The PDK used here is ASAP7 with modified .lib files: the timing, capacitance and power values were changed, while the .lef, .gds and wire RC files are unchanged. All results below are for the modified .lib, and differ from what the original PDK gives.

## src/rtl/alu_pkg.sv

```systemverilog
// Shared constants for the ALU command sequencer: opcodes, command kinds, FSM states.
package alu_pkg;

    localparam int ALU_WIDTH = 4;
    localparam int ALU_OP_W  = 3;

    localparam logic [ALU_OP_W-1:0] OP_ADD = 3'b000;
    localparam logic [ALU_OP_W-1:0] OP_SUB = 3'b001;
    localparam logic [ALU_OP_W-1:0] OP_AND = 3'b100;
    localparam logic [ALU_OP_W-1:0] OP_OR  = 3'b101;
    localparam logic [ALU_OP_W-1:0] OP_XOR = 3'b110;
    localparam logic [ALU_OP_W-1:0] OP_NOT = 3'b111;

    typedef enum logic [1:0] {
        KIND_LOAD = 2'b00,
        KIND_EXEC = 2'b01,
        KIND_PEEK = 2'b10,
        KIND_CLRF = 2'b11
    } cmd_kind_e;

    typedef enum logic [1:0] {
        ST_IDLE    = 2'b00,
        ST_ISSUE   = 2'b01,
        ST_CAPTURE = 2'b10,
        ST_RESP    = 2'b11
    } state_e;

    // 010 and 011 are holes in the ALU opcode map.
    function automatic logic is_legal_op(input logic [ALU_OP_W-1:0] op);
        return !((op == 3'b010) || (op == 3'b011));
    endfunction

endpackage

```

## src/rtl/alu_cmd_sequencer.sv

```systemverilog
// Handshaked command front end for the ALU: owns the accumulator and operand registers,
// issues one operation per accepted command and returns a single response.
module alu_cmd_sequencer
    import alu_pkg::*;
#(
    parameter int WIDTH = 4,
    parameter int OP_W  = 3
) (
    input  logic             clk,
    input  logic             rst_n,
    input  logic             cmd_valid,
    output logic             cmd_ready,
    input  logic [1:0]       cmd_kind,
    input  logic [OP_W-1:0]  cmd_op,
    input  logic [WIDTH-1:0] cmd_data,
    output logic             rsp_valid,
    input  logic             rsp_ready,
    output logic [WIDTH-1:0] rsp_data,
    output logic             rsp_ovf,
    output logic             rsp_err,
    output logic             ovf_sticky,
    output logic [WIDTH-1:0] alu_a,
    output logic [WIDTH-1:0] alu_b,
    output logic [OP_W-1:0]  alu_op,
    input  logic [WIDTH-1:0] alu_result,
    input  logic             alu_overflow
);

    state_e           state_q, state_d;
    logic [WIDTH-1:0] acc_q;
    logic [WIDTH-1:0] alu_a_q, alu_b_q;
    logic [OP_W-1:0]  alu_op_q;
    logic [WIDTH-1:0] rsp_data_q;
    logic             rsp_ovf_q, rsp_err_q, ovf_sticky_q;
    logic             accept;
    logic             legal_exec;

    assign accept     = cmd_valid && cmd_ready;
    assign legal_exec = (cmd_kind == KIND_EXEC) && is_legal_op(cmd_op);

    always_ff @(posedge clk or negedge rst_n) begin
        if (!rst_n) state_q <= ST_IDLE;
        else        state_q <= state_d;
    end

    always_comb begin
        state_d = state_q;
        case (state_q)
            ST_IDLE:    if (accept) state_d = legal_exec ? ST_ISSUE : ST_RESP;
            ST_ISSUE:   state_d = ST_CAPTURE;
            ST_CAPTURE: state_d = ST_RESP;
            ST_RESP:    if (rsp_ready) state_d = ST_IDLE;
            default:    state_d = ST_IDLE;
        endcase
    end

    // Ready is gated by rst_n so the host sees no acceptance window while reset is held.
    always_comb begin
        cmd_ready = (state_q == ST_IDLE) && rst_n;
        rsp_valid = (state_q == ST_RESP);
    end

    always_ff @(posedge clk or negedge rst_n) begin
        if (!rst_n) begin
            acc_q        <= '0;
            alu_a_q      <= '0;
            alu_b_q      <= '0;
            alu_op_q     <= '0;
            rsp_data_q   <= '0;
            rsp_ovf_q    <= 1'b0;
            rsp_err_q    <= 1'b0;
            ovf_sticky_q <= 1'b0;
        end else begin
            case (state_q)
                ST_IDLE: begin
                    if (accept) begin
                        rsp_ovf_q <= 1'b0;
                        rsp_err_q <= 1'b0;
                        case (cmd_kind)
                            KIND_LOAD: begin
                                acc_q      <= cmd_data;
                                rsp_data_q <= cmd_data;
                            end
                            KIND_PEEK: rsp_data_q <= acc_q;
                            KIND_CLRF: begin
                                ovf_sticky_q <= 1'b0;
                                rsp_data_q   <= acc_q;
                            end
                            default: begin
                                // Illegal opcodes leave the ALU inputs untouched.
                                if (legal_exec) begin
                                    alu_a_q  <= acc_q;
                                    alu_b_q  <= cmd_data;
                                    alu_op_q <= cmd_op;
                                end else begin
                                    rsp_data_q <= acc_q;
                                    rsp_err_q  <= 1'b1;
                                end
                            end
                        endcase
                    end
                end
                ST_CAPTURE: begin
                    acc_q        <= alu_result;
                    rsp_data_q   <= alu_result;
                    rsp_ovf_q    <= alu_overflow;
                    ovf_sticky_q <= ovf_sticky_q | alu_overflow;
                end
                default: ;
            endcase
        end
    end

    assign alu_a      = alu_a_q;
    assign alu_b      = alu_b_q;
    assign alu_op     = alu_op_q;
    assign rsp_data   = rsp_data_q;
    assign rsp_ovf    = rsp_ovf_q;
    assign rsp_err    = rsp_err_q;
    assign ovf_sticky = ovf_sticky_q;

endmodule

```

## config.mk

```make
export PLATFORM = asap7
export DESIGN_NAME = alu_cmd_sequencer
export DESIGN_NICKNAME = d
export VERILOG_FILES = /design/src/rtl/alu_pkg.sv /design/src/rtl/alu_cmd_sequencer.sv
export SDC_FILE = /design/constraint.sdc
export NUM_CORES = 1
export LEC_CHECK = 0
export BUFFER_PORTS_ARGS = -buffer_cell BUFx2_ASAP7_75t_R
export CAP_MARGIN = 25
export CORE_ASPECT_RATIO = 2
export CORE_MARGIN = 0.75
export CORE_UTILIZATION = 51
export CORNER = TC
export DETAILED_ROUTE_END_ITERATION = 6
export GPL_TIMING_DRIVEN = 0
export HOLD_SLACK_MARGIN = 12.0
export PLACE_DENSITY = 0.84
export SYNTH_ARGS = -nofsm -noshare
export SYNTH_HDL_FRONTEND = slang
export SYNTH_SLANG_ARGS = --single-unit
export TC_NLDM_LIB_FILES = /design/modified/asap7sc7p5t_AO_RVT_TT_nldm_211120.lib /design/modified/asap7sc7p5t_INVBUF_RVT_TT_nldm_220122.lib /design/modified/asap7sc7p5t_OA_RVT_TT_nldm_211120.lib /design/modified/asap7sc7p5t_SIMPLE_RVT_TT_nldm_211120.lib /design/modified/asap7sc7p5t_SEQ_RVT_TT_nldm_220123.lib
```

## constraint.sdc

```tcl
# times in ps, capacitances in fF
create_clock -name clk -period 570 [get_ports clk]
set_clock_uncertainty 15 [all_clocks]
set_input_delay 28.5 -clock clk [delete_from_list [all_inputs] [get_ports clk]]
set_output_delay 28.5 -clock clk [all_outputs]
set_load 2 [all_outputs]
```

## asap7_excerpts/config.mk

```make
# Some lines of asap7/config.mk
# The design's config.mk overrides what is set with ?=.
export DONT_USE_CELLS          = *x1p*_ASAP7* *xp*_ASAP7*
export DONT_USE_CELLS          += SDF* ICG*
export PLACE_DENSITY ?= 0.60
export MIN_ROUTING_LAYER       ?= M2
export MIN_CLK_ROUTING_LAYER   ?= M4
export MAX_ROUTING_LAYER       ?= M7
```

## asap7_excerpts/tech.lef

```lef
# Some lines of asap7/lef/asap7_tech_1x_201209.lef
LAYER M1
  TYPE ROUTING ;
  DIRECTION VERTICAL ;
  PITCH 0.036 ;
  WIDTH 0.018 ;
END M1
LAYER M2
  TYPE ROUTING ;
  DIRECTION HORIZONTAL ;
  WIDTH 0.018 ;
  PITCH 0.045 0.036 ;
END M2
LAYER M3
  TYPE ROUTING ;
  DIRECTION VERTICAL ;
  PITCH 0.036 ;
  WIDTH 0.018 ;
END M3
LAYER M4
  TYPE ROUTING ;
  DIRECTION HORIZONTAL ;
  PITCH 0.048 ;
  WIDTH 0.024 ;
END M4
LAYER M5
  TYPE ROUTING ;
  DIRECTION VERTICAL ;
  PITCH 0.048 ;
  WIDTH 0.024 ;
END M5
LAYER M6
  TYPE ROUTING ;
  DIRECTION HORIZONTAL ;
  PITCH 0.064 ;
  WIDTH 0.032 ;
END M6
LAYER M7
  TYPE ROUTING ;
  DIRECTION VERTICAL ;
  PITCH 0.064 ;
  WIDTH 0.032 ;
  TYPE ROUTING ;
  DIRECTION VERTICAL ;
END M7
# Some lines of asap7/lef/asap7sc7p5t_28_R_1x_220121a.lef
SITE asap7sc7p5t
  CLASS CORE ;
  SIZE 0.054 BY 0.270 ;
END asap7sc7p5t
```

## asap7_excerpts/setRC.tcl

```tcl
# Some lines of asap7/setRC.tcl
# Resistance in kohm and capacitance in fF, per um of wire. Final timing uses extracted values instead.
set_layer_rc -layer M2 -resistance 4.62311E-02 -capacitance 1.84542E-01
set_layer_rc -layer M3 -resistance 3.63251E-02 -capacitance 1.53955E-01
set_layer_rc -layer M4 -resistance 2.03083E-02 -capacitance 1.89434E-01
set_layer_rc -layer M5 -resistance 1.93005E-02 -capacitance 1.71593E-01
set_layer_rc -layer M6 -resistance 1.18619E-02 -capacitance 1.76146E-01
set_layer_rc -layer M7 -resistance 1.25311E-02 -capacitance 1.47030E-01
set_wire_rc -signal -resistance 3.23151E-02 -capacitance 1.73323E-01
set_wire_rc -clock -resistance 5.13971E-02 -capacitance 1.44549E-01
```

## asap7_excerpts/modified/cells.lib

```liberty
/* modified .lib: these are not the original PDK's values */
/* Excerpt of the modified library that the flow read. It holds, for a selection of cell families,
   the type with the most instances after synthesis (run 1). Some cells of the worst setup path
   after synthesis (run 1) are included. Some of that path's arcs have their delay table, with only
   the index points near the path's slews and loads. The other tables are samples, cut to their
   first index points. All files have the units and conditions of the first. Other cells, attributes
   and tables are omitted. */
/* /design/modified/asap7sc7p5t_AO_RVT_TT_nldm_211120.lib (modified) */
library (asap7sc7p5t_AO_RVT_TT_nldm_211120) {
  delay_model : table_lookup;
  capacitive_load_unit (1,ff);
  leakage_power_unit : "1pW";
  time_unit : "1ps";
  voltage_unit : "1V";
  nom_voltage : 0.7;
  lu_table_template (delay_template_7x7_x1) {
    variable_1 : input_net_transition;
    variable_2 : total_output_net_capacitance;
  }
  power_lut_template (power_template_7x7_x1) {
    variable_1 : input_transition_time;
    variable_2 : total_output_net_capacitance;
  }
  cell (AO21x1_ASAP7_75t_R) {
    area : 0.08748;
    leakage_power () {
      value : 217.186;
    }
    pin (Y) {
      direction : output;
      function : "(A1 * A2) + (B)";
      timing () {
        related_pin : "A1";
        timing_sense : positive_unate;
        timing_type : combinational;
        cell_rise (delay_template_7x7_x1) {
          index_1 ("5, 10");
          index_2 ("0.72, 1.44, 2.88");
          values ( \
            "22.5502, 26.9762, 35.0188", \
            "24.0486, 28.4725, 36.5076" \
          );
        }
      }
      internal_power () {
        related_pin : "B";
        when : "(!A1 * !A2)";
        rise_power (power_template_7x7_x1) {
          index_1 ("5, 10");
          index_2 ("0.72, 1.44");
          values ( \
            "0.130383, 0.135613", \
            "0.125016, 0.129951" \
          );
        }
      }
    }
    pin (A1) {
      direction : input;
      capacitance : 0.795116;
    }
    pin (A2) {
      direction : input;
      capacitance : 0.815129;
    }
    pin (B) {
      direction : input;
      capacitance : 0.816154;
    }
  }
}
/* /design/modified/asap7sc7p5t_INVBUF_RVT_TT_nldm_220122.lib (modified) */
library (asap7sc7p5t_INVBUF_RVT_TT_nldm_211120) {
  lu_table_template (delay_template_7x7_x1) {
    variable_1 : input_net_transition;
    variable_2 : total_output_net_capacitance;
  }
  cell (BUFx3_ASAP7_75t_R) {
    area : 0.08748;
    pin (Y) {
      direction : output;
      function : "A";
      timing () {
        related_pin : "A";
        timing_sense : positive_unate;
        timing_type : combinational;
        cell_rise (delay_template_7x7_x1) {
          index_1 ("10, 20, 40, 80");
          index_2 ("2.88, 5.76, 11.52, 23.04");
          values ( \
            "29.6447, 36.0571, 48.042, 71.3915", \
            "34.6113, 40.9807, 52.837, 76.195", \
            "42.6649, 49.1408, 61.1466, 84.4796", \
            "53.5923, 60.1283, 72.1433, 95.5198" \
          );
        }
      }
    }
    pin (A) {
      direction : input;
      capacitance : 0.761804;
    }
  }
  cell (BUFx6f_ASAP7_75t_R) {
    area : 0.1458;
    leakage_power () {
      value : 376.53;
    }
    pin (Y) {
      direction : output;
      function : "A";
    }
    pin (A) {
      direction : input;
      capacitance : 1.45547;
    }
  }
  cell (INVx1_ASAP7_75t_R) {
    area : 0.04374;
    leakage_power () {
      value : 84.412;
    }
    pin (Y) {
      direction : output;
      function : "!A";
      timing () {
        related_pin : "A";
        timing_sense : negative_unate;
        timing_type : combinational;
        cell_rise (delay_template_7x7_x1) {
          index_1 ("5, 10, 20");
          index_2 ("0.72, 1.44");
          values ( \
            "7.39065, 10.5301", \
            "9.30832, 12.429", \
            "12.4047, 16.3374" \
          );
        }
      }
    }
    pin (A) {
      direction : input;
      capacitance : 0.77491;
    }
  }
}
/* /design/modified/asap7sc7p5t_OA_RVT_TT_nldm_211120.lib (modified) */
library (asap7sc7p5t_OA_RVT_TT_nldm_211120) {
  lu_table_template (delay_template_7x7_x1) {
    variable_1 : input_net_transition;
    variable_2 : total_output_net_capacitance;
  }
  power_lut_template (power_template_7x7_x1) {
    variable_1 : input_transition_time;
    variable_2 : total_output_net_capacitance;
  }
  cell (OA21x2_ASAP7_75t_R) {
    area : 0.10206;
    leakage_power () {
      value : 288.072;
    }
    pin (Y) {
      direction : output;
      function : "(A1 * B) + (A2 * B)";
      timing () {
        related_pin : "A2";
        timing_sense : positive_unate;
        timing_type : combinational;
        cell_rise (delay_template_7x7_x1) {
          index_1 ("40, 80, 160");
          index_2 ("1.44, 2.88, 5.76");
          values ( \
            "45.3823, 50.982, 60.5195", \
            "55.9076, 61.55, 71.1642", \
            "70.0275, 75.9837, 85.7836" \
          );
        }
      }
      internal_power () {
        related_pin : "B";
        when : "(!A1 * A2)";
        rise_power (power_template_7x7_x1) {
          index_1 ("5, 10");
          index_2 ("1.44, 2.88, 5.76");
          values ( \
            "0.255732, 0.26809, 0.280628", \
            "0.25028, 0.262265, 0.275124" \
          );
        }
      }
    }
    pin (A1) {
      direction : input;
      capacitance : 0.671168;
    }
    pin (A2) {
      direction : input;
      capacitance : 0.707718;
    }
    pin (B) {
      direction : input;
      capacitance : 0.692911;
    }
  }
}
/* /design/modified/asap7sc7p5t_SIMPLE_RVT_TT_nldm_211120.lib (modified) */
library (asap7sc7p5t_SIMPLE_RVT_TT_nldm_211120) {
  lu_table_template (delay_template_7x7_x1) {
    variable_1 : input_net_transition;
    variable_2 : total_output_net_capacitance;
  }
  cell (AND2x4_ASAP7_75t_R) {
    area : 0.1458;
    pin (Y) {
      direction : output;
      function : "(A * B)";
      timing () {
        related_pin : "A";
        timing_sense : positive_unate;
        timing_type : combinational;
        cell_fall (delay_template_7x7_x1) {
          index_1 ("80, 160");
          index_2 ("2.88, 5.76");
          values ( \
            "74.5488, 80.7984", \
            "99.4466, 106.248" \
          );
        }
      }
    }
    pin (A) {
      direction : input;
      capacitance : 1.2683;
    }
    pin (B) {
      direction : input;
      capacitance : 1.22316;
    }
  }
  cell (AND3x1_ASAP7_75t_R) {
    area : 0.08748;
    leakage_power () {
      value : 168.269;
    }
    pin (Y) {
      direction : output;
      function : "(A * B * C)";
    }
    pin (A) {
      direction : input;
      capacitance : 0.731296;
    }
    pin (B) {
      direction : input;
      capacitance : 0.685739;
    }
    pin (C) {
      direction : input;
      capacitance : 0.68484;
    }
  }
  cell (AND3x4_ASAP7_75t_R) {
    area : 0.20412;
    pin (Y) {
      direction : output;
      function : "(A * B * C)";
      timing () {
        related_pin : "C";
        timing_sense : positive_unate;
        timing_type : combinational;
        cell_fall (delay_template_7x7_x1) {
          index_1 ("10, 20, 40, 80");
          index_2 ("2.88, 5.76, 11.52");
          values ( \
            "53.0754, 59.472, 69.9806", \
            "59.5033, 65.9235, 76.4214", \
            "73.2878, 79.6581, 90.1737", \
            "96.187, 102.997, 113.75" \
          );
        }
      }
    }
    pin (A) {
      direction : input;
      capacitance : 1.23369;
    }
    pin (B) {
      direction : input;
      capacitance : 1.18153;
    }
    pin (C) {
      direction : input;
      capacitance : 1.22114;
    }
  }
  cell (NAND2x1_ASAP7_75t_R) {
    area : 0.08748;
    leakage_power () {
      value : 171.523;
    }
    pin (Y) {
      direction : output;
      function : "(!A) + (!B)";
      timing () {
        related_pin : "A";
        timing_sense : negative_unate;
        timing_type : combinational;
        cell_rise (delay_template_7x7_x1) {
          index_1 ("20, 40");
          index_2 ("1.44, 2.88");
          values ( \
            "18.0043, 23.6046", \
            "24.3075, 30.8594" \
          );
        }
      }
    }
    pin (A) {
      direction : input;
      capacitance : 1.00999;
    }
    pin (B) {
      direction : input;
      capacitance : 1.01014;
    }
  }
  cell (NOR2x1_ASAP7_75t_R) {
    area : 0.08748;
    leakage_power () {
      value : 80.4215;
    }
    pin (Y) {
      direction : output;
      function : "(!A * !B)";
      timing () {
        related_pin : "A";
        timing_sense : negative_unate;
        timing_type : combinational;
        cell_rise (delay_template_7x7_x1) {
          index_1 ("5, 10, 20");
          index_2 ("0.72, 1.44, 2.88");
          values ( \
            "10.9205, 14.2217, 20.7252", \
            "12.6897, 16.017, 22.5543", \
            "15.4987, 19.2011, 25.7735" \
          );
        }
      }
    }
    pin (A) {
      direction : input;
      capacitance : 1.43194;
    }
    pin (B) {
      direction : input;
      capacitance : 1.45457;
    }
  }
  cell (OR3x1_ASAP7_75t_R) {
    area : 0.08748;
    leakage_power () {
      value : 85.9443;
    }
    pin (Y) {
      direction : output;
      function : "(A) + (B) + (C)";
      timing () {
        related_pin : "A";
        timing_sense : positive_unate;
        timing_type : combinational;
        cell_rise (delay_template_7x7_x1) {
          index_1 ("5, 10");
          index_2 ("0.72, 1.44");
          values ( \
            "16.4978, 20.2926", \
            "18.5757, 22.3633" \
          );
        }
      }
    }
    pin (A) {
      direction : input;
      capacitance : 0.845858;
    }
    pin (B) {
      direction : input;
      capacitance : 0.790879;
    }
    pin (C) {
      direction : input;
      capacitance : 0.791288;
    }
  }
  cell (TIEHIx1_ASAP7_75t_R) {
    area : 0.04374;
    leakage_power () {
      value : 1.68352;
    }
    pin (H) {
      direction : output;
      function : "1";
    }
  }
}
/* /design/modified/asap7sc7p5t_SEQ_RVT_TT_nldm_220123.lib (modified) */
library (asap7sc7p5t_SEQ_RVT_TT_nldm_220123) {
  lu_table_template (delay_template_7x7) {
    variable_1 : input_net_transition;
    variable_2 : total_output_net_capacitance;
  }
  power_lut_template (passive_power_template_7x1) {
    variable_1 : input_transition_time;
  }
  cell (DFFASRHQNx1_ASAP7_75t_R) {
    area : 0.37908;
    leakage_power () {
      value : 346.266;
    }
    pin (QN) {
      direction : output;
      function : "IQN";
      timing () {
        related_pin : "CLK";
        timing_sense : non_unate;
        timing_type : rising_edge;
        cell_fall (delay_template_7x7) {
          index_1 ("5, 10, 20");
          index_2 ("2.88, 5.76, 11.52");
          values ( \
            "114.94, 137.903, 174.865", \
            "117.897, 140.86, 177.83", \
            "123.644, 146.611, 183.584" \
          );
        }
      }
    }
    pin (CLK) {
      direction : input;
      capacitance : 0.708235;
      internal_power () {
        when : "(!D * !RESETN * !SETN * !QN)";
        rise_power (passive_power_template_7x1) {
          index_1 ("5, 10, 20");
          values ( \
            "0.38183, 0.377674, 0.370696" \
          );
        }
      }
    }
    pin (D) {
      direction : input;
      capacitance : 0.859369;
    }
    pin (RESETN) {
      direction : input;
      capacitance : 1.13188;
    }
    pin (SETN) {
      direction : input;
      capacitance : 1.65156;
    }
    ff (IQN,IQNN) {
      clear : "!SETN";
      clocked_on : "CLK";
      next_state : "!D";
      preset : "!RESETN";
    }
  }
}
```

# results with the modified .lib
Yosys cells after proc, flatten, opt, wreduce, memory -nomap -nowiden. Index checks and enable logic that the tools add are counted.

Logic and storage cells: 59. Register bits: 24.

Muxes and demuxes: 18. Reduce and logical (&&, ||, !) cells: 17. Eq/ne operators: 13. Bitwise logic cells: 2.

Operators with widths (number): case mux 4 bit (2 select lines) (3); two-way mux 4 bit (4); AND reduction 3 bit (3); == test 2 bit (second input constant) (4); case mux 2 bit (4 select lines) (1); == test 3 x 2 -> 1 bit (second input constant) (2); two-way mux 2 bit (3); != test 2 x 1 -> 1 bit (second input constant) (3); AND reduction 2 bit (3); two-way mux 1 bit (5); == test 2 x 1 -> 1 bit (second input constant) (2); zero test 2 bit (2); != test 4 x 3 -> 1 bit (second input constant) (1); case mux 1 bit (2 select lines) (2); AND reduction 4 bit (1); logical AND 1 bit (3); OR reduction 3 bit (1); != test 2 bit (second input constant) (1); nonzero test 2 bit (1); OR reduction 2 bit (1); zero test 1 bit (1); logical OR 1 bit (1); NOT 1 bit (1); OR 1 bit (1).

Longest topological paths before layout. Gate-level depths: netlist (run 1).

Word-level depth: 8. Depth in mapped cells: 6. Mapped depth without buffers: 4.

Least setup slack after synthesis (run 1). Ideal clock, no wire load.

Kind: reg2reg. From: register state_q[1]. To: register alu_a_q[0] (netlist: alu_a[0]). Required time: 513.2 ps. Path slack: 124.5 ps. Library setup time: 41.8 ps. Data arrival time: 388.7 ps. Stages on the path, launching flop included: 6. Cell sequence: DFFASRHQNx1 -> AND2x4 -> AND3x4 -> NAND2x1 -> BUFx3 -> OA21x2.

Cells in the longest elaborated chain, start to end: 4.

Ends and longest elaborated chain: start: declaration (RTL line alu_cmd_sequencer.sv:29) `state_e state_q, state_d;`; start signal: assignment (RTL line alu_cmd_sequencer.sv:43) `else state_q <= state_d;`; zero test 2 bit * (RTL line alu_cmd_sequencer.sv:59, alu_cmd_sequencer.sv:74); logical AND 1 bit (RTL line alu_cmd_sequencer.sv:59) `cmd_ready = (state_q == ST_IDLE) && rst_n;`; logical AND 1 bit (RTL line alu_cmd_sequencer.sv:38) `assign accept = cmd_valid && cmd_ready;`; AND reduction 4 bit (no line) *; end signal: assignment (RTL line alu_cmd_sequencer.sv:92) `alu_a_q <= acc_q;`; end: declaration (RTL line alu_cmd_sequencer.sv:31) `logic [WIDTH-1:0] alu_a_q, alu_b_q;`.

Mark *: on every way between the ends. The rest lies on a longest branch, timed or not. A chain may end at the register's enable or synchronous reset.

Worst setup path after layout (run 1).
From: register state_q[1]. To: register alu_op_q[2] (netlist: alu_op[2]).

Cells in the longest elaborated chain, start to end: 4.

Ends and longest elaborated chain: zero test 2 bit * (RTL line alu_cmd_sequencer.sv:59, alu_cmd_sequencer.sv:74); logical AND 1 bit (RTL line alu_cmd_sequencer.sv:59); logical AND 1 bit (RTL line alu_cmd_sequencer.sv:38); AND reduction 4 bit (no line) *; end signal: assignment (RTL line alu_cmd_sequencer.sv:94) `alu_op_q <= cmd_op;`; end: declaration (RTL line alu_cmd_sequencer.sv:32) `logic [OP_W-1:0] alu_op_q;`.

Marks and branches as above.

Cells and area after synthesis (run 1), for the excerpt's cell types.
Instances and area: INVx1 (number 28, area of all instances 1.225 µm²); DFFASRHQNx1 (number 24, area of all instances 9.098 µm²); AO21x1 (number 21, area of all instances 1.837 µm²); OA21x2 (number 15, area of all instances 1.531 µm²); NAND2x1 (number 9, area of all instances 0.787 µm²); OR3x1 (number 8, area of all instances 0.700 µm²); AND3x1 (number 7, area of all instances 0.612 µm²); NOR2x1 (number 3, area of all instances 0.262 µm²); BUFx6f (number 2, area of all instances 0.292 µm²); BUFx3 (number 2, area of all instances 0.175 µm²); AND3x4 (number 1, area of all instances 0.204 µm²); AND2x4 (number 1, area of all instances 0.146 µm²); TIEHIx1 (number 1, area of all instances 0.044 µm²); other types (10) (number 20, area of all instances 2.172 µm²); all cells (number 142, area of all instances 19.085 µm²).

Slew, load and delay along the worst setup path after synthesis (run 1). Ideal clock, no wire load.

Kind: reg2reg. Launch clock arrival: 0.0 ps.

Arc by arc: DFFASRHQNx1 (timing arc CLK -> QN, edge in and out rise -> fall, input transition 0.0 ps, fanout 6, load capacitance 5.26 fF, cell delay 131.0 ps, arrival at the output 131.0 ps); AND2x4 (timing arc A -> Y, edge in and out fall -> fall, input transition 91.1 ps, fanout 4, load capacitance 3.61 fF, cell delay 79.6 ps, arrival at the output 210.6 ps); AND3x4 (timing arc C -> Y, edge in and out fall -> fall, input transition 25.3 ps, fanout 6, load capacitance 5.11 fF, cell delay 68.1 ps, arrival at the output 278.7 ps); NAND2x1 (timing arc A -> Y, edge in and out fall -> rise, input transition 28.8 ps, fanout 2, load capacitance 1.47 fF, cell delay 20.9 ps, arrival at the output 299.6 ps); BUFx3 (timing arc A -> Y, edge in and out rise -> rise, input transition 22.9 ps, fanout 10, load capacitance 7.61 fF, cell delay 46.0 ps, arrival at the output 345.6 ps); OA21x2 (timing arc A2 -> Y, edge in and out rise -> rise, input transition 40.2 ps, fanout 1, load capacitance 0.86 fF, cell delay 43.2 ps, arrival at the output 388.7 ps).

Data arrival time: 388.7 ps. Required time: 513.2 ps. Path slack: 124.5 ps.

# results with the modified .lib
==> metrics.md, run 1 <==
| Metric | Value |
|---|---|
| Avg Synthesized Cell Area | 0.134 sq um |
| Post-layout nets | around 260 |
| Die H | 10.2 microns |
| I/O Pins | 38 |
| Inst Count DP | 264 |
| WL M2 | 126 microns |
| Post-cts sizing count | 0 |
| CTS Buffer Depth | 2 |
| Worst path slowest cell | DFFASRHQNx1 |
| Antenna Nets Post-Route | 0 |
| WP buf/inv | 2 |
| Clock root buffer | BUFx2 |
| Fin crit share | 0.902 |
| CTS tree | done |
| Worst Hold Depth | 5 |
| Hpwl dp | 314 microns |
| Ordered list of cells on the worst path | AND2x4 > AND3x4 > NAND2x1 > BUFx3 > OA21x2 > BUFx2 |
| Simple-gate share of the synthesized area | 0.157 |
| MaxCap Viol Count | 0 |
| Area grow syn2layout | 44.9% |
| Core Box Area | 35.7 sq um |
| Finished Cell Area | 27.7 sq um |
| Final min period | 514 ps |
| Fmax achieved | between 1500 and 2000 MHz |
| Total track usage | 0.0981 |
| Yosys warns | 1 |
| Critical Path End Type | flip-flop |
| Commonest register cell after synthesis | DFFASRHQNx1 |
| Post-synthesis xor/xnor area fraction | 0 |
| Pwr dens | 13800 mW/mm^2 |
| Setup-failing EPs final | 0 |
| Core Util, Final | 0.775 |
| Worst skew pair latency | 89 ps |
| Gate count of the mapped netlist | 142 |
| Sum Neg Setup Slack | 0 ps |
| Drt pass-1 iters | 4 |
| CTS sink cnt | 24 |
| IO Port Bufs | 37 |
| Sequential area share after synthesis | 0.477 |
| Reg2Reg Depth | 6 |
| First-pass GRT wire length | 726 microns |
| Die width | roughly 5.8 microns |
| Commonest non-fill, non-tap cell in the layout | BUFx2 |
| Vias | 1706 |
| Post-CTS setup buffers | 0 |
| Worst-Margin Slew | between 200 and 250 ps |
| Worst r2r src | state_q[1] |
| CTS HTree Levels | 1 |
| Die ar. | 59.1 sq um |
| CP delay by family, top | simple AND/OR/NAND/NOR gates |
| Largest net degree at the start of global routing | 25 |
| N_diodes | 0 |
| Via density | 5.59 |
| Hold Buf Count CTS | 36 |
| Gr ovfl total | 0 |
| DRC | 0 |
| Worst R2R Setup Slack | 56 ps |
| Row count | 31 |
| GPL Wtd Cong | 0.609 |
| Post-synthesis cell area | 19.1 sq um |
| Clock-pin slew on the worst setup and hold paths | roughly 80 ps |
| R2R Path End | alu_op[2] |
| Final hold vios | 0 |
| Worst Path Max Fanout | 10 |
| Arrival time worst endpoint | 564 ps |
| Post-synthesis adder-cell area fraction | 0 |
| Starting Density | 0.535 |
| Element type at the critical path start | flip-flop |
| M3 wire len | 257 microns |
| Filler cells | around 180 |
| Leakage | 24.5 nW |
| Total routed wirelength | 440 microns |
| Worst endpoint required time | 620 ps |
| Hold Path Sink | alu_op[0] |
| Maximum vdd drop | 4000 uV |
| Worst Hold Launch | cmd_op[0] |
| Min Hold Slack | 14.1 ps |
| RSZ-0062 raised after global routing | false |
| Async set-reset flop share out of synthesis | 1.00 |
| WL/cell | 1.44 microns |
| Initial DRC count | 20 |
| Slew headroom | 0.310 |
| Compound-Gate Fraction of Synth Area | 0.268 |
| Number of global-route vias before repair | 1701 |
| Final non-filler cell total | 305 |
| Most frequent cells in the layout | BUFx2, INVx1, DFFASRHQNx1, TIEHIx1, AO21x1 |
| Num CTS Buffers | 3 |
| Worst path max stage delay | ~170 ps |
| Max Transition Viols Final | 0 |
| Critical path class | reg2reg |
| WL M4 | 40 microns |
| Largest family of logic cells by synthesized area | compound AO/OA/AOI/OAI gates |
| FF+latch count, synth | 24 |
| Status | finished clean |
| Placement Cell Area | approximately 25 sq um |
| Yosys cell types | 23 |
| Hold/Removal Path Class | in2reg |
| Share of layout cells above drive strength 1 | 0.449 |
-- power by group --
part,switching [W],internal (W),total [W]
Sequential,0.0000142,0.000116,0.000130
Combinational,0.0000874,0.000125,0.000213
Clock,0.0000206,0.0000193,0.0000399
Total,0.000122,0.000260,0.000383
-- per-layer routing --
layer | track usage | up-vias | part of all wire
M1 | - | 653 | -
M2 | 0.167 | 900 | 0.29
M3 | 0.245 | 132 | 0.58
M4 | 0.0195 | 21 | 0.091
M5 | 0.0363 | 0 | 0.034
M6 | 0 | 0 | 0
M7 | 0 | - | 0
-- kinds of logic after synthesis --
logic type	after synthesis
DFF	24
and+or+nand+nor	32
AOI/OAI and AO/OA	51
other	1
buffers and inverters	34
-- Yosys cell counts (2+ instances only) --
master,n,share of area
AND3x1,7,0.032
AO21x1,21,0.096
AO32x1,5,0.031
AOI21x1,2,0.012
BUFx2,2,0.0076
BUFx3,2,0.0092
BUFx6f,2,0.015
DFFASRHQNx1,24,0.48
INVx1,28,0.064
NAND2x1,9,0.041
NOR2x1,3,0.014
OA211x2,5,0.031
OA21x2,15,0.080
OR3x1,8,0.037
-- through the flow --
step                power (W)  setup slack, ps
floorplan            0.000276              125
global placement     0.000326              107
detailed placement   0.000328             99.1
CTS                  0.000381             58.8
global route         0.000393             47.1
finish               0.000383             55.6
-- worst max path at each step --
stage | from | to | cells past startpoint
2_1_floorplan | state_q[1] | alu_a[0] | 5
3_3_place_gp | state_q[1] | alu_a[3] | 5
3_5_place_dp | state_q[1] | alu_a[2] | 5
4_1_cts | state_q[1] | alu_op[2] | 6
5_1_grt | state_q[1] | alu_op[2] | 6
6_report | state_q[1] | alu_op[2] | 6
-- final cells by class --
class                      instances  area [sq um]  share of cell area
buffer                             6         0.612              0.0221
multi-input combinational         83          8.11               0.293
sequential                        24          9.10               0.329
tie                               24          1.05              0.0380
inverter                          28          1.22              0.0443
clock buffer                       4         0.365              0.0132
timing repair buffer              74          5.39               0.195
tap                               62          1.81              0.0654
-- sequential cells by signal (all words and copies together) (netlist names) --
name	flops
rsp_data	4
alu_b	4
rsp_ovf	1
alu_a	4
ovf_sticky	1
alu_op	3
rsp_err	1
acc_q	4
state_q	2
-- tightest hold or removal path, stage by stage --
cell	delay, ps
BUFx2	23
BUFx2	28
BUFx2	28
AND3x1	28
AO21x1	28
Power figures use the tool's default switching activity.
==> run 2, diff against run 1 <==
- CORE_ASPECT_RATIO: 2 -> 1.75
# results with the modified .lib
==> metrics.md, run 2 (synthesis gave the netlist of run 1 again) <==
| Metric | Value |
|---|---|
| Worst skew pair latency | 91 ps |
| Worst endpoint required time | about 620 ps |
| M3 wire len | 270 microns |
| Worst Path Max Fanout | 10 |
| Starting Density | 0.531 |
| Sum Neg Setup Slack | 0 ps |
| Maximum vdd drop | 4370 uV |
| Final min period | 519 ps |
| CTS sink cnt | 24 |
| Worst path slowest cell | DFFASRHQNx1 |
| CTS tree | done |
| N_diodes | 0 |
| Status | finished clean |
| Filler cells | between 150 and 200 |
| Antenna Nets Post-Route | 0 |
| MaxCap Viol Count | 0 |
| Hpwl dp | 326 microns |
| Most frequent cells in the layout | BUFx2, INVx1, DFFASRHQNx1, TIEHIx1, AO21x1 |
| Element type at the critical path start | flip-flop |
| Slew headroom | 0.309 |
| Seq. cell area | 9.10 sq um |
| Core Box Area | about 36 sq um |
| Largest net degree at the start of global routing | 25 |
| Multi-input gate area | just over 8 sq um |
| Num CTS Buffers | 3 |
| Final hold vios | 0 |
| WL/cell | 1.53 microns |
| Fmax achieved | just under 2000 MHz |
| Row count | 29 |
| Critical Path End Type | flip-flop |
| Pwr dens | 14400 mW/mm^2 |
| Die ar. | 58.7 sq um |
| Fin worst setup slack | 50.9 ps |
| Die H | around 9.6 microns |
| Area grow syn2layout | 45.6% |
| Post-layout nets | 263 |
| Commonest non-fill, non-tap cell in the layout | BUFx2 |
| Worst-Margin Slew | 221 ps |
| CTS HTree Levels | 1 |
| Gr ovfl total | 0 |
| Core Util, Final | 0.773 |
| Number of global-route vias before repair | 1691 |
| Via density | 5.67 |
| RSZ-0062 raised after global routing | false |
| Critical path class | reg2reg |
| CTS Buffer Depth | 2 |
| Max Transition Viols Final | 0 |
| Setup-failing EPs final | 0 |
| Total routed wirelength | ~460 microns |
| Clock root buffer | BUFx2 |
| Overall power | between 0.0003 and 0.0004 W |
| I/O Pins | 38 |
| WL M2 | 135 microns |
| First-pass GRT wire length | 770 microns |
| Hold/Removal Path Class | in2reg |
| Ordered list of cells on the worst path | AND2x4 > AND3x4 > NAND2x1 > BUFx3 > OA21x2 > BUFx2 |
| Leakage | 24.9 nW |
| WL M4 | between 40 and 50 microns |
| Fin crit share | 0.911 |
| Share of layout cells above drive strength 1 | 0.451 |
| Total track usage | 0.105 |
| Arrival time worst endpoint | 568 ps |
| Vias | approximately 1700 |
| Post-CTS setup buffers | 0 |
| Worst path max stage delay | approximately 170 ps |
| Initial DRC count | 28 |
| Die width | 6.12 microns |
| Pre-CTS setup slack | 98.3 ps |
| GPL Wtd Cong | between 0.5 and 0.6 |
| DRC | 0 |
| IO Port Bufs | 37 |
| Drt pass-1 iters | 4 |
| Top Metal Used | M5 |
| Clock-pin slew on the worst setup and hold paths | 88 ps |
==> run 2: final timing paths <==
path                             startpoint         end  slack [ps]  cells past startpoint
worst max-delay path             state_q[1]   alu_op[2]          51                      6
min in group asynchronous             rst_n    alu_a[0]          23                      4
worst max register to register   state_q[1]   alu_op[2]          51                      6
worst min register to register      rsp_ovf     rsp_ovf          96                      2
worst min-delay path            cmd_kind[1]  ovf_sticky          14                      4
max in group asynchronous             rst_n  state_q[0]         452                      4
==> run 2: worst max-delay path, delay by kind of cell, from the launching register on <==
kind                   cells  cell delay (ps)
buffers and inverters      2               80
flip-flops                 1              174
AO/OA/AOI/OAI              1               45
AND/OR/NAND/NOR            3              176
==> run 2: per-layer routing <==
| metal | up-vias | global-route usage |
|---|---|---|
| M5 | 0 | 0.0209 |
| M1 | 655 | - |
| M3 | 119 | 0.255 |
| M2 | 921 | 0.201 |
| M6 | 0 | 0 |
| M7 | - | 0 |
| M4 | 17 | 0.0267 |
==> run 2: where the power goes <==
| group | leakage (nW) | total (W) | switching [W] | internal (W) |
|---|---|---|---|---|
| Clock | 0.659 | 0.0000547 | 0.0000214 | 0.0000333 |
| Sequential | 4.90 | 0.000130 | 0.0000145 | 0.000116 |
| Combinational | 19.3 | 0.000215 | 0.0000892 | 0.000126 |
==> run 2: per-stage QoR <==
step | instance area, sq um | hold WS [ps] | std cells
finish | 27.8 | 13.8 | 302
global route | 27.8 | 13.7 | 302
CTS | 27.8 | 12.0 | 302
detailed placement | 24.5 | 41.1 | 260
global placement | 24.5 | 41.0 | 260
floorplan | 20.1 | -22.7 | 165
==> run 2: layout make-up <==
class,instances,area share
buffer,6,0.0220
multi-input combinational,83,0.292
tap,58,0.0609
timing repair buffer,75,0.197
tie,24,0.0378
sequential,24,0.327
inverter,28,0.0441
clock buffer,4,0.0194
==> run 2: what timing repair did <==
item,4_1_cts,5_1_grt
endpoints found under the setup margin,0,0
hold endpoints to repair,44,0
gates resized for setup,0,0
hold buffers,38,0
==> run 3, diff against run 2 <==
- CORE_UTILIZATION: 51 -> 41
- PLACE_DENSITY: 0.84 -> 0.71
# results with the modified .lib
==> metrics.md, run 3 (synthesis gave the netlist of run 1 again) <==
| Metric | Value |
|---|---|
| MaxCap Viol Count | 0 |
| Core Box Area | 45.7 sq um |
| Slew headroom | 0.311 |
| Fmax achieved | approximately 2000 MHz |
| Clock root buffer | BUFx2 |
| Gr ovfl total | 0 |
| Arrival time worst endpoint | 561 ps |
| Sum Neg Setup Slack | 0 ps |
| Largest net degree at the start of global routing | 25 |
| CTS tree | done |
| Via density | 5.26 |
| Drt pass-1 iters | 3 |
| Row count | 33 |
| Fin crit share | 0.901 |
| Hold/Removal Path Class | in2reg |
| CTS Buffer Depth | 2 |
| Worst-Margin Slew | 221 ps |
| Starting Density | 0.418 |
| Setup-failing EPs final | 0 |
| Critical Path Source | state_q[1] |
| I/O Pins | 38 |
| Fin worst setup slack | 56.6 ps |
| Min Hold Slack | 16.1 ps |
| GPL Wtd Cong | around 0.5 |
| Worst Path Max Fanout | 10 |
| Number of global-route vias before repair | between 1500 and 2000 |
| Max Transition Viols Final | 0 |
| Worst skew pair latency | 90 ps |
| WL/cell | 1.34 microns |
| Die width | 6.66 microns |
| Maximum vdd drop | 5060 uV |
| Hold Buf Count CTS | 39 |
| Share of layout cells above drive strength 1 | 0.453 |
| RSZ-0062 raised after global routing | false |
| First-pass GRT wire length | 681 microns |
| CTS HTree Levels | 1 |
| Element type at the critical path start | flip-flop |
| Hpwl dp | 307 microns |
| Antenna Nets Post-Route | 0 |
| Initial DRC count | 56 |
| Worst endpoint required time | 618 ps |
| Post-layout nets | ~260 |
| DRC | 0 |
| Post-CTS setup buffers | 0 |
| N_diodes | 0 |
| WL M4 | approximately 32 microns |
| Vias | 1636 |
| Total routed wirelength | 417 microns |
| Final non-filler cell total | between 300 and 400 |
| Total track usage | 0.0764 |
| Final min period | 513 ps |
| Inst Count DP | 268 |
| Worst r2r src | state_q[1] |
| CTS sink cnt | 24 |
| IO Port Bufs | 37 |
| Top Metal Used | M5 |
| Die H | 10.5 microns |
| Critical path class | reg2reg |
| Leakage | about 25 nW |
| WL M2 | 135 microns |
| Post-cts sizing count | 0 |
| Most frequent cells in the layout | BUFx2, INVx1, DFFASRHQNx1, TIEHIx1, AO21x1 |
| Final hold vios | 0 |
| Commonest non-fill, non-tap cell in the layout | BUFx2 |
| Pwr dens | 13600 mW/mm^2 |
| Area grow syn2layout | 46.3% |
| Num CTS Buffers | 3 |
| Critical Path End Type | flip-flop |
| Clock-pin slew on the worst setup and hold paths | 86 ps |
| Die ar. | 70.1 sq um |
| Status | finished clean |
| Worst Hold Launch | alu_result[1] |
| Pre-CTS setup slack | 103 ps |
| M3 wire len | 231 microns |
==> run 3: cell type report <==
type	count	area, sq um
Multi-Input combinational cell	83	8.11
Tap cell	66	1.92
Sequential cell	24	9.10
Fill cell	269	17.8
Timing Repair Buffer	76	5.54
Buffer	6	0.612
Inverter	28	1.22
Clock buffer	4	0.365
Tie cell	24	1.05
==> run 3: stage by stage <==
stage	util	power [W]	cell area (sq um)
floorplan	-	0.000276	20.1
global route	0.611	0.000391	27.9
global placement	0.541	0.000326	24.7
detailed placement	0.541	0.000327	24.7
finish	0.611	0.000381	27.9
CTS	0.611	0.000381	27.9
==> run 3: where the power goes <==
part	total (W)	leakage, nW	internal [W]	switching [W]
Combinational	0.000211	19.4	0.000125	0.0000859
Clock	0.0000402	0.377	0.0000194	0.0000208
Sequential	0.000129	4.90	0.000116	0.0000135
Total	0.000381	24.7	0.000261	0.000120
==> run 3: critical path: stages, from the launching register on <==
cell and delay, ps:
DFFASRHQNx1 172, AND2x4 82, AND3x4 70, NAND2x1 22, BUFx3 49, OA21x2 45, BUFx2 29
==> run 3: worst paths after layout <==
path	end	slack, ps	depth (start not counted)
setup / recovery	alu_op[2]	57	6
hold / removal	rsp_data[1]	16	4
setup reg to reg	alu_op[2]	57	6
hold reg to reg	rsp_data[3]	96	2
max in group asynchronous	alu_b[3]	448	4
min in group asynchronous	ovf_sticky	29	4
==> run 3: routing by layer <==
layer	up-vias	track usage
M1	657	-
M2	867	0.140
M3	89	0.179
M4	23	0.0175
M5	0	0.0293
M6	0	0
M7	-	0
